===== src/rtl/room_move_ctrl.sv =====
// Move sequencer in front of roomFSM: synchronises and debounces four direction buttons,
// issues one n/s/e/w pulse per press, then samples roomFSM win/death status.
module room_move_ctrl #(
   parameter int DEBOUNCE_CYCLES = 4,
   parameter int SETTLE_CYCLES   = 2,
   parameter int CNT_W           = 8
) (
   input  logic             clk,
   input  logic             reset,
   input  logic             btn_n,
   input  logic             btn_s,
   input  logic             btn_e,
   input  logic             btn_w,
   input  logic             win_in,
   input  logic             dead_in,
   output logic             n,
   output logic             s,
   output logic             e,
   output logic             w,
   output logic             busy,
   output logic             game_over,
   output logic             won,
   output logic [CNT_W-1:0] move_count
);

   localparam int CMAX = (DEBOUNCE_CYCLES > SETTLE_CYCLES) ? DEBOUNCE_CYCLES : SETTLE_CYCLES;
   localparam int CW   = $clog2(CMAX + 1);

   typedef enum logic [2:0] {
      IDLE,
      DEBOUNCE,
      ISSUE,
      SETTLE,
      WAIT_RELEASE,
      OVER
   } state_t;

   state_t          state;
   logic [3:0]      sync1;
   logic [3:0]      sync2;
   logic [1:0]      sync_ok;
   logic [3:0]      dir;
   logic [3:0]      pick;
   logic [CW-1:0]   cnt;

   // Button vectors are ordered {n, s, e, w}, so the highest set bit wins arbitration.
   always_comb begin
      pick = 4'b0001;
      if (sync2[3])      pick = 4'b1000;
      else if (sync2[2]) pick = 4'b0100;
      else if (sync2[1]) pick = 4'b0010;
   end

   always_ff @(posedge clk) begin
      if (reset) begin
         state        <= WAIT_RELEASE;
         sync1        <= '0;
         sync2        <= '0;
         sync_ok      <= '0;
         dir          <= '0;
         cnt          <= '0;
         {n, s, e, w} <= '0;
         busy         <= 1'b0;
         game_over    <= 1'b0;
         won          <= 1'b0;
         move_count   <= '0;
      end else begin
         sync1        <= {btn_n, btn_s, btn_e, btn_w};
         sync2        <= sync1;
         sync_ok      <= {sync_ok[0], 1'b1};
         {n, s, e, w} <= (state == ISSUE) ? dir : '0;
         busy         <= (state != IDLE);
         game_over    <= (state == OVER);

         case (state)
            IDLE: begin
               if (|sync2) begin
                  dir   <= pick;
                  cnt   <= '0;
                  state <= DEBOUNCE;
               end
            end
            DEBOUNCE: begin
               if ((sync2 & dir) == '0)
                  state <= IDLE;
               else if (cnt == CW'(DEBOUNCE_CYCLES - 1))
                  state <= ISSUE;
               else
                  cnt <= cnt + CW'(1);
            end
            ISSUE: begin
               if (move_count != '1)
                  move_count <= move_count + CNT_W'(1);
               cnt   <= '0;
               state <= SETTLE;
            end
            SETTLE: begin
               if (cnt == CW'(SETTLE_CYCLES - 1)) begin
                  if (win_in) begin
                     won   <= 1'b1;
                     state <= OVER;
                  end else if (dead_in) begin
                     won   <= 1'b0;
                     state <= OVER;
                  end else begin
                     state <= WAIT_RELEASE;
                  end
               end else begin
                  cnt <= cnt + CW'(1);
               end
            end
            WAIT_RELEASE: begin
               // Synchroniser zeros straight out of reset are not a real release.
               if (sync_ok[1] && sync2 == '0)
                  state <= IDLE;
            end
            OVER: state <= OVER;
            default: state <= IDLE;
         endcase
      end
   end

endmodule


===== config.mk =====
export PLATFORM = asap7
export DESIGN_NAME = room_move_ctrl
export DESIGN_NICKNAME = d
export VERILOG_FILES = /design/src/rtl/room_move_ctrl.sv
export SDC_FILE = /design/constraint.sdc
export NUM_CORES = 1
export LEC_CHECK = 0
export BUFFER_PORTS_ARGS = -buffer_cell BUFx2_ASAP7_75t_R
export CAP_MARGIN = 20
export CORE_MARGIN = 3
export CORE_UTILIZATION = 57
export CORNER = BC
export CTS_CLUSTER_DIAMETER = 5
export DETAILED_ROUTE_END_ITERATION = 10
export PLACE_DENSITY = 0.92
export SYNTH_ARGS = -nofsm -noshare
export SYNTH_HDL_FRONTEND = slang
export SYNTH_SLANG_ARGS = --single-unit

===== constraint.sdc =====
# times in ps, capacitances in fF
create_clock -name clk -period 229 [get_ports clk]
set_input_delay 22.9 -clock clk [delete_from_list [all_inputs] [get_ports clk]]
set_output_delay 22.9 -clock clk [all_outputs]
set_load 5 [all_outputs]

==> results of run 1 <==
final timing paths:
kind	start	to	depth (start not counted)
worst max-delay path	state[2]	state[0]	5
worst min-delay path	dead_in	won	3
worst max register to register	state[2]	state[0]	5
worst min register to register	sync_ok[0]	sync_ok[1]	1
cell type report:
class	count	area, um^2	area share
clock inverter	1	0.07290	0.002749
timing repair buffer	30	2.231	0.08411
sequential	35	10.21	0.3848
inverter	28	1.298	0.04893
clock buffer	7	0.7144	0.02694
multi-input combinational	105	10.72	0.4041
tap	44	1.283	0.04838
per-stage QoR:
stage / hold WS, ps / cells / power (mW) / utilization
floorplan: 25.05 / 175 / 0.4465 / -
global placement: 32.92 / 237 / 0.4563 / 0.6818
detailed placement: 33.08 / 237 / 0.4604 / 0.6818
CTS: 1.804 / 250 / 0.6051 / 0.7128
global route: 1.298 / 250 / 0.6216 / 0.7128
finish: 1.728 / 250 / 0.6064 / 0.7128
layout by cell type (no fill, tap or decap), types with 2 or more instances in the layout:
master,count
OA22x2_ASAP7_75t_R,2
NAND2x1_ASAP7_75t_R,10
DFFHQNx1_ASAP7_75t_R,35
OR4x1_ASAP7_75t_R,5
OAI21x1_ASAP7_75t_R,2
OR5x1_ASAP7_75t_R,4
AO21x1_ASAP7_75t_R,6
OR2x2_ASAP7_75t_R,3
AND4x1_ASAP7_75t_R,7
NOR2x1_ASAP7_75t_R,18
AOI211x1_ASAP7_75t_R,3
INVx1_ASAP7_75t_R,26
AND2x2_ASAP7_75t_R,6
OR3x1_ASAP7_75t_R,8
OA211x2_ASAP7_75t_R,4
BUFx2_ASAP7_75t_R,32
OA21x2_ASAP7_75t_R,5
AO221x1_ASAP7_75t_R,2
AND3x1_ASAP7_75t_R,11
BUFx3_ASAP7_75t_R,3
registers in the layout, summed over array words and instances, names as in the netlist:
name        flops
busy            1
game_over       1
won             1
s               1
state           3
move_count      8
sync1           4
sync2           4
sync_ok         2
e               1
n               1
w               1
cnt             3
dir             4
what timing repair did:
action                                  CTS  global route
endpoints found under the setup margin    0             0
hold buffers                              5             0
hold endpoints to repair                  5             0
tightest hold or removal path, delay by kind of cell:
family,cells,cell delay (ps)
compound gates,2,20
buf+inv,1,10
cells by family (layout without fill, tap and decap cells):
family	after synthesis	count (layout)
flops	35	35
buf+inv	35	66
compound gates	28	28
xor+xnor	2	2
simple gates	75	75
power by group through the flow:
stage	sequential [mW]	combinational, mW	clock, mW
2_1_floorplan	0.277	0.169	0
3_3_place_gp	0.285	0.171	0
3_5_place_dp	0.286	0.175	0
4_1_cts	0.277	0.177	0.152
5_1_grt	0.278	0.185	0.159
6_report	0.277	0.178	0.152
layer usage:
layer / up-vias / wire [um]
M1: 652 / -
M2: 808 / 143
M3: 92 / 201
M4: 17 / 43
M5: 0 / 19
M6: 0 / 0
M7: - / 0
==> results.md, run 1 <==
| Parameter | Reported |
| --- | --- |
| Drt pass-1 iters | 4 |
| Number of I/O port buffers | 22 |
| Worst Slack Setup Final | 41.72 ps |
| Wire length of the first global-routing pass | 648 um |
| Unrepaired setup endpoints after global routing | no |
| Sort of element at the start of the critical path | flip-flop |
| Arrival time worst endpoint | 218 ps |
| Die footprint | 152.3 um^2 |
| Clock latency reported for the late side of the worst-skew pair | 39 ps |
| Estimated wirelength of the detail-placed design | 318.2 um |
| Net count of the mapped netlist | 183 |
| Total wire length after detailed routing | 408 um |
| Number of buffers inserted during clock tree synthesis | 5 |
| Area fraction in and, or, nand and nor cells after synthesis | 0.3036 |
| Buffer cell driving the clock tree root | BUFx2_ASAP7_75t_R |
| Warnings, synthesis | 1 |
| Post-synth design cell area | 22.91 um^2 |
| Final-layout fill cell count | 173 |
| Pin count of the biggest net entering global routing | 21 |
| Number of resized instances in the post-cts repair step | 0 |
| Worst-path maximum fanout | 9 |
| Fraction of final layout cells with drive strength greater than 1 | 0.3058 |
| Clock sink total | 35 |
| Count of different cell masters after synthesis | 32 |
| CTS tree | built |
| Leading post-synthesis cells by cell area | DFFHQNx1_ASAP7_75t_R, NOR2x1_ASAP7_75t_R, INVx1_ASAP7_75t_R |
| Area fraction of the dominant cell type after synthesis | 0.4456 |
| Path type of the worst min-delay path | primary input to flip-flop |
| Share of total power in combinational logic | 0.293 |
| N_diodes | 0 |
| Clock transition time at the flip-flop clock pins of the worst setup and hold paths | 25 ps |
| Slowest cell on the critical path | DFFHQNx1_ASAP7_75t_R |
| Final setup viols | 0 |
| Required @ worst endpoint | 260 ps |
| Headroom to the max-slew limit | 0.8112 |
| Synth async-reset ratio | 0 |
| Vias after detailed routing | 1,569 |
| Max Buffers Root-to-Sink | 2 |
| Number of max-slew violations in the final report | 0 |
| Global-route usage over all layers | 0.03275 |
| Skew final | 3.104 ps |
| Gate Count Post-Synth | 175 |
| Most common library cells after synthesis | DFFHQNx1_ASAP7_75t_R, INVx1_ASAP7_75t_R, NOR2x1_ASAP7_75t_R |
| Largest area contributor in the netlist | DFFHQNx1_ASAP7_75t_R |
| Routing usage on M2 | 0.05833 |
| Sequential share of the synthesized area | 0.4456 |
| Kind of end point of the critical path | flip-flop |
| Internal Dissipation | 0.4050 mW |
| Outcome | finished, final reports clean |
| Mean area per synthesized cell | 0.1309 um^2 |
| Net switching component of the power | 0.2014 mW |
| Total Nets Final | 213 |
| I/O pin count | 23 |
| Die Wd | 12.34 um |
| Library cell with the highest instance count after synthesis | DFFHQNx1_ASAP7_75t_R |
| F_max | 5340 MHz |
| Area growth, synth to finish | 15.79% |
| Clock power frac | 0.250 |
| Reported max-cap violation count | 0 |
| Xor and xnor fraction of the mapped netlist area | 0.01464 |
| Die height | 12.34 um |
| Pre-CTS worst setup slack | 41.53 ps |
| Areal power density over the cells | 22,860 mW/mm^2 |
| Primary FF master, synth | DFFHQNx1_ASAP7_75t_R |
| Remaining number of nets flagged by the antenna check after routing | 0 |
| Switching part of the total power | 0.3321 |
| Tightest Pin Transition | 60.42 ps |
| Highest ir drop seen on vdd | 0.008219 V |
| CP max stage delay | 51 ps |
| Total global routing overflow | 0 |
| Fin crit share | 0.8178 |
| Leakage power summed over all cells | 15.53 nW |
| Crit path buf inv count | 1 |
| #FFs+latches synth | 35 |
| Final Hold Violating Endpoints | 0 |
| DRC violation count after routing | 0 |
| Site Rows | 22 |
| Adder-cell area share of the yosys netlist | 0 |
| Clock period minus worst slack | 187.3 ps |
| Crit path cell chain | BUFx3 > AND3x1 > AOI221x1 > NAND2x1 > OA211x2 |
| Std-Cell Core Area | 37.21 um^2 |
| Grt M3 use | 0.06849 |
| Post-detailed-placement cell area | 25.37 um^2 |
| Sum of negative setup slack | 0 ps |
| Number of levels in the clock H-tree | 2 |
| Internal reg-to-reg setup slack | 42 ps |
| Complex-gate fraction of the synthesized area | 0.1496 |
| Routed vias/inst | 6.276 |
| Iter 0 DRT Violations | 18 |
| Busiest metal layer after global routing | M3 |
| Post-DR wirelength/cell | 1.632 um |
| Kind of critical path | flip-flop to flip-flop |
| Portion of total power attributed to sequential cells | 0.457 |
| Summed area of non-filler cells in the final layout | 26.52 um^2 |
| Largest family of logic cells by synthesized area | simple AND/OR/NAND/NOR gates |
| # Post-CTS Setup Buffers | 0 |
| Vias in the first global route | 1,477 |
| Top cell family by delay on the critical path | compound AO/OA/AOI/OAI gates |
| Placer Congestion | 0.5063 |
| Initial core utilization | 0.6156 |
| M4 global-route usage | 0.02024 |
(Power assumes the default switching activity.)
==> inputs of run 2 (changes only) <==
ABC_AREA = 1   (was unset)
CORE_UTILIZATION = 52   (was 57)
PLACE_DENSITY = 0.89   (was 0.92)
clock period = 160 ps   (was 229 ps; I/O delays follow)
==> results.md, run 2 <==
| Parameter | Reported | vs previous |
| --- | --- | --- |
| Commonest cells after routing, fill and taps aside | BUFx2_ASAP7_75t_R, DFFHQNx1_ASAP7_75t_R, NOR2x1_ASAP7_75t_R, BUFx3_ASAP7_75t_R, INVx1_ASAP7_75t_R |  |
| Number of flip-flops under the largest register name | 8 | unchanged |
| Library cell with the highest instance count after synthesis | DFFHQNx1_ASAP7_75t_R |  |
| Crit path cell chain | NAND2x2 > NOR2x2 > NAND2x2 > NAND2x1 > NOR2x2 > NAND3x1 > AOI21x1 |  |
| Vias in the first global route | 1,702 | +15% |
| Max Buffers Root-to-Sink | 2 | unchanged |
| Crit path buf inv count | 0 | -1 |
| Die footprint | 171.8 um^2 | +13% |
| Net switching component of the power | 0.3974 mW | +97% |
| Final Hold Violating Endpoints | 0 | unchanged |
| Area growth, synth to finish | 27.70% |  |
| Mean area per synthesized cell | 0.1313 um^2 | +0.31% |
| Site Rows | 25 | +14% |
| Tightest Pin Transition | 79.13 ps | +18.71 ps |
| Die height | 13.11 um | +6.2% |
| Gate Count Post-Synth | 200 | +14% |
| Path depth of the worst reg2reg path | 7 | +2 |
| Final setup viols | 8 | +8 |
| Post-DR wirelength/cell | 1.535 um | -6.0% |
| Violations in the final reports | setup timing |  |
| Kind of end point of the critical path | flip-flop |  |
| Clock latency reported for the late side of the worst-skew pair | 41 ps | +2 ps |
| Worst Setup SP | state[2] |  |
| Pre-CTS worst setup slack | -4.018 ps | -45.55 ps |
| Sort of element at the start of the critical path | flip-flop |  |
| Sequential share of the synthesized area | 0.3887 | -0.05690 |
| Placer Congestion | 0.5222 | +3.1% |
| Highest ir drop seen on vdd | 0.007560 V | -8.0% |
| Clock power frac | 0.249 | about the same |
| Most common library cells after synthesis | DFFHQNx1_ASAP7_75t_R, NOR2x1_ASAP7_75t_R, INVx1_ASAP7_75t_R |  |
| Global-route usage over all layers | 0.03535 | +0.002597 |
| Warnings, synthesis | 1 | unchanged |
| Switching part of the total power | 0.3644 | +0.03235 |
| Pwr Total | 1.091 mW | +80% |
| Iter 0 DRT Violations | 63 | +45 |
| Path type of the worst min-delay path | primary input to flip-flop |  |
| Clock period minus worst slack | 165.3 ps | -21.99 ps |
| Count of different cell masters after synthesis | 29 | -9.4% |
| Outcome | finished, violations left |  |
| Critical path capture point | state[0] |  |
| Pin count of the biggest net entering global routing | 15 | -29% |
| Number of buffers inserted during clock tree synthesis | 5 | unchanged |
| Slowest cell on the critical path | DFFHQNx2_ASAP7_75t_R |  |
| Fin crit share | 1.033 | +0.2153 |
| Number of resized instances in the post-cts repair step | 0 | unchanged |
| Buffer cell driving the clock tree root | BUFx2_ASAP7_75t_R |  |
| Clock sink total | 35 | unchanged |
| CTS tree | built |  |
| Synth async-reset ratio | 0 | unchanged |
| F_max | 6050 MHz | +13% |
| Total global routing overflow | 0 | unchanged |
| Remaining number of nets flagged by the antenna check after routing | 0 | unchanged |
| Total Nets Final | 275 | +29% |
| Length of routed wiring on M2 | 165 um | +15% |
| Total wire length after detailed routing | 488 um | +20% |
| Final core occ | 0.7023 | -0.01048 |
| Net count of the mapped netlist | 208 | +14% |
| Std-Cell Core Area | 47.75 um^2 | +28% |
| Clock transition time at the flip-flop clock pins of the worst setup and hold paths | 30 ps | +5 ps |
| Detail Route M3 WL | 259 um | +29% |
| Skew final | 4.932 ps | +1.828 ps |
| Routed wl M4 | 48 um | +12% |
| Most common cell after layout, fill and taps aside | BUFx2_ASAP7_75t_R |  |
| Sum of negative setup slack | -26.75 ps | -26.75 ps |
| Worst Slack Setup Final | -5.292 ps | -47.01 ps |
| Area fraction of the dominant cell type after synthesis | 0.3887 | -0.05690 |
| Internal Dissipation | 0.6931 mW | +71% |
| Fraction of final layout cells with drive strength greater than 1 | 0.4403 | +0.1345 |
| Routed vias/inst | 5.774 | -8.0% |
| Top cell family by delay on the critical path | simple AND/OR/NAND/NOR gates |  |
| Headroom to the max-slew limit | 0.7527 | -0.05846 |
| Die Wd | 13.11 um | +6.2% |
| Number of levels in the clock H-tree | 2 | unchanged |
| Initial core utilization | 0.5499 | -0.06566 |
| Leading post-synthesis cells by cell area | DFFHQNx1_ASAP7_75t_R, NOR2x1_ASAP7_75t_R, AOI21x1_ASAP7_75t_R |  |
| I/O pin count | 23 | unchanged |
| CP max stage delay | 57 ps | +6 ps |
| Reported max-cap violation count | 0 | unchanged |
| Estimated wirelength of the detail-placed design | 369.7 um | +16% |
| Required @ worst endpoint | 189 ps | -71 ps |
| Unrepaired setup endpoints after global routing | yes |  |
| Portion of total power attributed to sequential cells | 0.361 | -0.096 |
| Endpoint of the worst-slack reg-to-reg timing path | state[0] |  |
| Worst-path maximum fanout | 4 | -5 |
| Largest register by flop count | move_count |  |
| Share of total power in combinational logic | 0.390 | +0.097 |
| Largest area contributor in the netlist | DFFHQNx1_ASAP7_75t_R |  |
| Critical Path Stages | 7 | +2 |
| Vias after detailed routing | 1,836 | +17% |
| Internal reg-to-reg setup slack | -5 ps | -47 ps |
| Startpoint of the most critical hold path | btn_s |  |
| Areal power density over the cells | 32,520 mW/mm^2 | +42% |
| Final hold slack | 9.564 ps | +7.836 ps |
| #FFs+latches synth | 35 | unchanged |
| Primary FF master, synth | DFFHQNx1_ASAP7_75t_R |  |
| R2R Path Start | state[2] |  |
| Leakage power summed over all cells | 22.23 nW | +43% |
| Post-synth design cell area | 26.26 um^2 | +15% |
| Arrival time worst endpoint | 195 ps | -24 ps |
| Kind of critical path | flip-flop to flip-flop |  |
| DRC violation count after routing | 0 | unchanged |
| Wire length of the first global-routing pass | 766 um | +18% |
| Drt pass-1 iters | 4 | unchanged |
| N_diodes | 0 | unchanged |
| Number of max-slew violations in the final report | 0 | unchanged |
| Number of I/O port buffers | 22 | unchanged |
run 2: per-stage QoR:
step | instances | cell area, um^2
finish | 318 | 33.53
global route | 318 | 33.53
CTS | 311 | 32.95
detailed placement | 291 | 30.95
global placement | 291 | 30.95
floorplan | 200 | 26.40
run 2: final cells by class:
type,count,area (um^2)
well taps,50,1.458
clock inverters,1,0.1021
inverters,35,1.852
repair buffers,65,5.351
clock buffers,7,0.9185
flip-flops and latches,35,10.22
multi-input cells,125,13.63
fillers,219,14.22
run 2: cell families after synthesis:
group	after synthesis	synth area share
buf+inv	41	0.1011
simple gates	82	0.3304
compound gates	42	0.1799
flops	35	0.3887
run 2: how the worst min path moves through the flow:
stage,end,cells after the start
after floorplan,sync1[0],1
after global placement,sync1[1],2
after detailed placement,sync1[0],2
after CTS,state[2],3
after global routing,sync1[1],4
final,sync1[2],4
run 2: routing by layer:
layer  GRT usage  up-vias  part of all wire
M5       0.01271        0             0.031
M3       0.07573       80              0.53
M1             -      765                 -
M6             0        0                 0
M7             0        -                 0
M2       0.06388      968              0.34
M4       0.01885       23             0.098
run 2: power by group through the flow:
stage	Clock [mW]	Sequential [mW]	Combinational [mW]
2_1_floorplan	0	0.406	0.313
3_3_place_gp	0	0.407	0.375
3_5_place_dp	0	0.407	0.379
4_1_cts	0.272	0.392	0.407
5_1_grt	0.283	0.395	0.440
6_report	0.272	0.393	0.425
run 2: tightest hold or removal path, cell delays in order:
cell and delay [ps]:
BUFx2_ASAP7_75t_R 10, BUFx2_ASAP7_75t_R 12, BUFx2_ASAP7_75t_R 12, AND2x2_ASAP7_75t_R 13
run 2: timing repair:
action,in CTS,in global routing
endpoints found under the hold margin,7,2
hold buffers,9,4
gates cloned,0,1
setup endpoints to repair,5,15
pin swaps,7,5
setup buffers,3,2
==> inputs of run 3 (changes only) <==
SKIP_CTS_REPAIR_TIMING = 1   (was unset)
SLEW_MARGIN = 10   (was unset)
==> results.md, run 3 (synthesized netlist as in run 2, its figures left out) <==
| Parameter | Reported | vs previous |
| --- | --- | --- |
| Outcome | finished, violations left |  |
| Violations in the final reports | setup timing |  |
| Clock transition time at the flip-flop clock pins of the worst setup and hold paths | 29 ps | about the same |
| Net switching component of the power | 0.3851 mW | -3.1% |
| Die height | 13.11 um | unchanged |
| Final setup viols | 9 | +1 |
| Clock latency reported for the late side of the worst-skew pair | 41 ps | about the same |
| Total Nets Final | 270 | -1.8% |
| Skew final | 4.602 ps | -0.3303 ps |
| Placer Congestion | 0.5222 | unchanged |
| Worst-path maximum fanout | 5 | +1 |
| Crit path cell chain | NAND2x2 > NOR2x2 > NAND2x2 > INVx3 > NOR2x2 > NAND3x1 > AOI21x1 |  |
| Commonest cells after routing, fill and taps aside | BUFx2_ASAP7_75t_R, DFFHQNx1_ASAP7_75t_R, NOR2x1_ASAP7_75t_R, BUFx3_ASAP7_75t_R, INVx1_ASAP7_75t_R |  |
| Final Hold Violating Endpoints | 0 | unchanged |
| Fin crit share | 1.037 | +0.004326 |
| Sort of element at the start of the critical path | flip-flop |  |
| Initial core utilization | 0.5499 | unchanged |
| Total wire length after detailed routing | 457 um | -6.4% |
| Vias in the first global route | 1,617 | -5.0% |
| Fraction of final layout cells with drive strength greater than 1 | 0.4297 | -0.01064 |
| Die Wd | 13.11 um | unchanged |
| Global-route usage over all layers | 0.03352 | -0.001828 |
| Portion of total power attributed to sequential cells | 0.373 | +0.012 |
| Clock period minus worst slack | 166.0 ps | +0.6922 ps |
| Top cell family by delay on the critical path | simple AND/OR/NAND/NOR gates |  |
| Wire length of the first global-routing pass | 723 um | -5.6% |
| Die footprint | 171.8 um^2 | unchanged |
| Share of total power in combinational logic | 0.372 | -0.018 |
| Drt pass-1 iters | 4 | unchanged |
| Tightest Pin Transition | 80.88 ps | +1.753 ps |
| Buffer cell driving the clock tree root | BUFx2_ASAP7_75t_R |  |
| Max Buffers Root-to-Sink | 2 | unchanged |
| Internal Dissipation | 0.6729 mW | -2.9% |
| N_diodes | 0 | unchanged |
| Clock sink total | 35 | unchanged |
| Leakage power summed over all cells | 21.68 nW | -2.5% |
| Crit path buf inv count | 1 | +1 |
| Path type of the worst min-delay path | primary input to flip-flop |  |
| Required @ worst endpoint | 189 ps | about the same |
| DRC violation count after routing | 0 | unchanged |
| CP max stage delay | 57 ps | about the same |
| Area growth, synth to finish | 25.98% |  |
| Number of I/O port buffers | 22 | unchanged |
| Vias after detailed routing | 1,811 | -1.4% |
| Unrepaired setup endpoints after global routing | yes |  |
| F_max | 6025 MHz | -0.42% |
| Number of buffers inserted during clock tree synthesis | 5 | unchanged |
| Std-Cell Core Area | 47.75 um^2 | unchanged |
| Site Rows | 25 | unchanged |
| Headroom to the max-slew limit | 0.7473 | -0.005477 |
| Estimated wirelength of the detail-placed design | 369.7 um | unchanged |
| Summed area of non-filler cells in the final layout | 33.08 um^2 | -1.3% |
| Worst Slack Setup Final | -5.984 ps | -0.6922 ps |
| Most common cell after layout, fill and taps aside | BUFx2_ASAP7_75t_R |  |
| Number of max-slew violations in the final report | 0 | unchanged |
| Total global routing overflow | 0 | unchanged |
| Pin count of the biggest net entering global routing | 15 | unchanged |
| Highest ir drop seen on vdd | 0.006784 V | -10% |
| Reported max-cap violation count | 0 | unchanged |
| I/O pin count | 23 | unchanged |
| Largest register by flop count | move_count |  |
| CTS tree | built |  |
| Post-DR wirelength/cell | 1.460 um | -4.9% |
| Number of levels in the clock H-tree | 2 | unchanged |
| Areal power density over the cells | 31,980 mW/mm^2 | -1.7% |
| Kind of critical path | flip-flop to flip-flop |  |
| Remaining number of nets flagged by the antenna check after routing | 0 | unchanged |
| Iter 0 DRT Violations | 51 | -19% |
| Pre-CTS worst setup slack | -4.018 ps | unchanged |
| Slowest cell on the critical path | DFFHQNx2_ASAP7_75t_R |  |
| Clock power frac | 0.255 | +0.006 |
| Switching part of the total power | 0.3640 | -0.0004624 |
| Number of flip-flops under the largest register name | 8 | unchanged |
| Post-detailed-placement cell area | 30.95 um^2 | unchanged |
| Arrival time worst endpoint | 195 ps | about the same |
| Kind of end point of the critical path | flip-flop |  |
| Routed vias/inst | 5.786 | +0.21% |
| Pwr Total | 1.058 mW | -3.0% |
run 3: changes by cell type in the layout (fill, tap and decap cells not counted):
cell	change
BUFx6f_ASAP7_75t_R	-1
BUFx3_ASAP7_75t_R	-1
BUFx2_ASAP7_75t_R	-3
run 3: final timing paths:
path	startpoint	end	slack (ps)	cells past startpoint
max	state[2]	cnt[0]	-6	7
min	reset	state[2]	1	3
max reg2reg	state[2]	cnt[0]	-6	7
min reg2reg	sync_ok[0]	sync_ok[1]	30	1
run 3: final cells by class:
type,instances,area (um^2)
fill,226,14.67
multi-input combinational,125,13.63
sequential,35,10.22
timing repair buffer,60,4.899
inverter,35,1.852
tap,50,1.458
clock buffer,7,0.9185
clock inverter,1,0.1021
run 3: power by group through the flow:
| stage | sequential, mW | combinational (mW) | clock (mW) |
|---|---|---|---|
| 3_5_place_dp | 0.407 | 0.379 | 0 |
| 2_1_floorplan | 0.406 | 0.313 | 0 |
| 4_1_cts | 0.394 | 0.380 | 0.272 |
| 6_report | 0.394 | 0.394 | 0.270 |
| 3_3_place_gp | 0.407 | 0.375 | 0 |
| 5_1_grt | 0.396 | 0.409 | 0.283 |
run 3: routing by layer:
metal  wire (um)  part of all wire  vias to the layer above  track usage
M7             0                 0                        -            0
M6             0                 0                        0            0
M5            18             0.039                        0      0.01271
M4            49              0.11                       23      0.01885
M3           230              0.50                       83      0.07035
M2           158              0.35                      950      0.06084
M1             -                 -                      755            -
run 3: metrics by stage:
step                utilization  hold slack, ps  setup TNS [ps]  std cells
floorplan                     -           18.15          -25.28        200
global placement         0.6482           29.81          -1.892        291
detailed placement       0.6482           29.90          -17.78        291
CTS                      0.6696          -15.02          -12.97        299
global route             0.6928          0.1243          -69.23        313
finish                   0.6928           1.428          -26.75        313
run 3: tightest hold or removal path, stage by stage:
cell and delay (ps):
BUFx2_ASAP7_75t_R 20, NOR2x1_ASAP7_75t_R 11, OAI21x1_ASAP7_75t_R 6
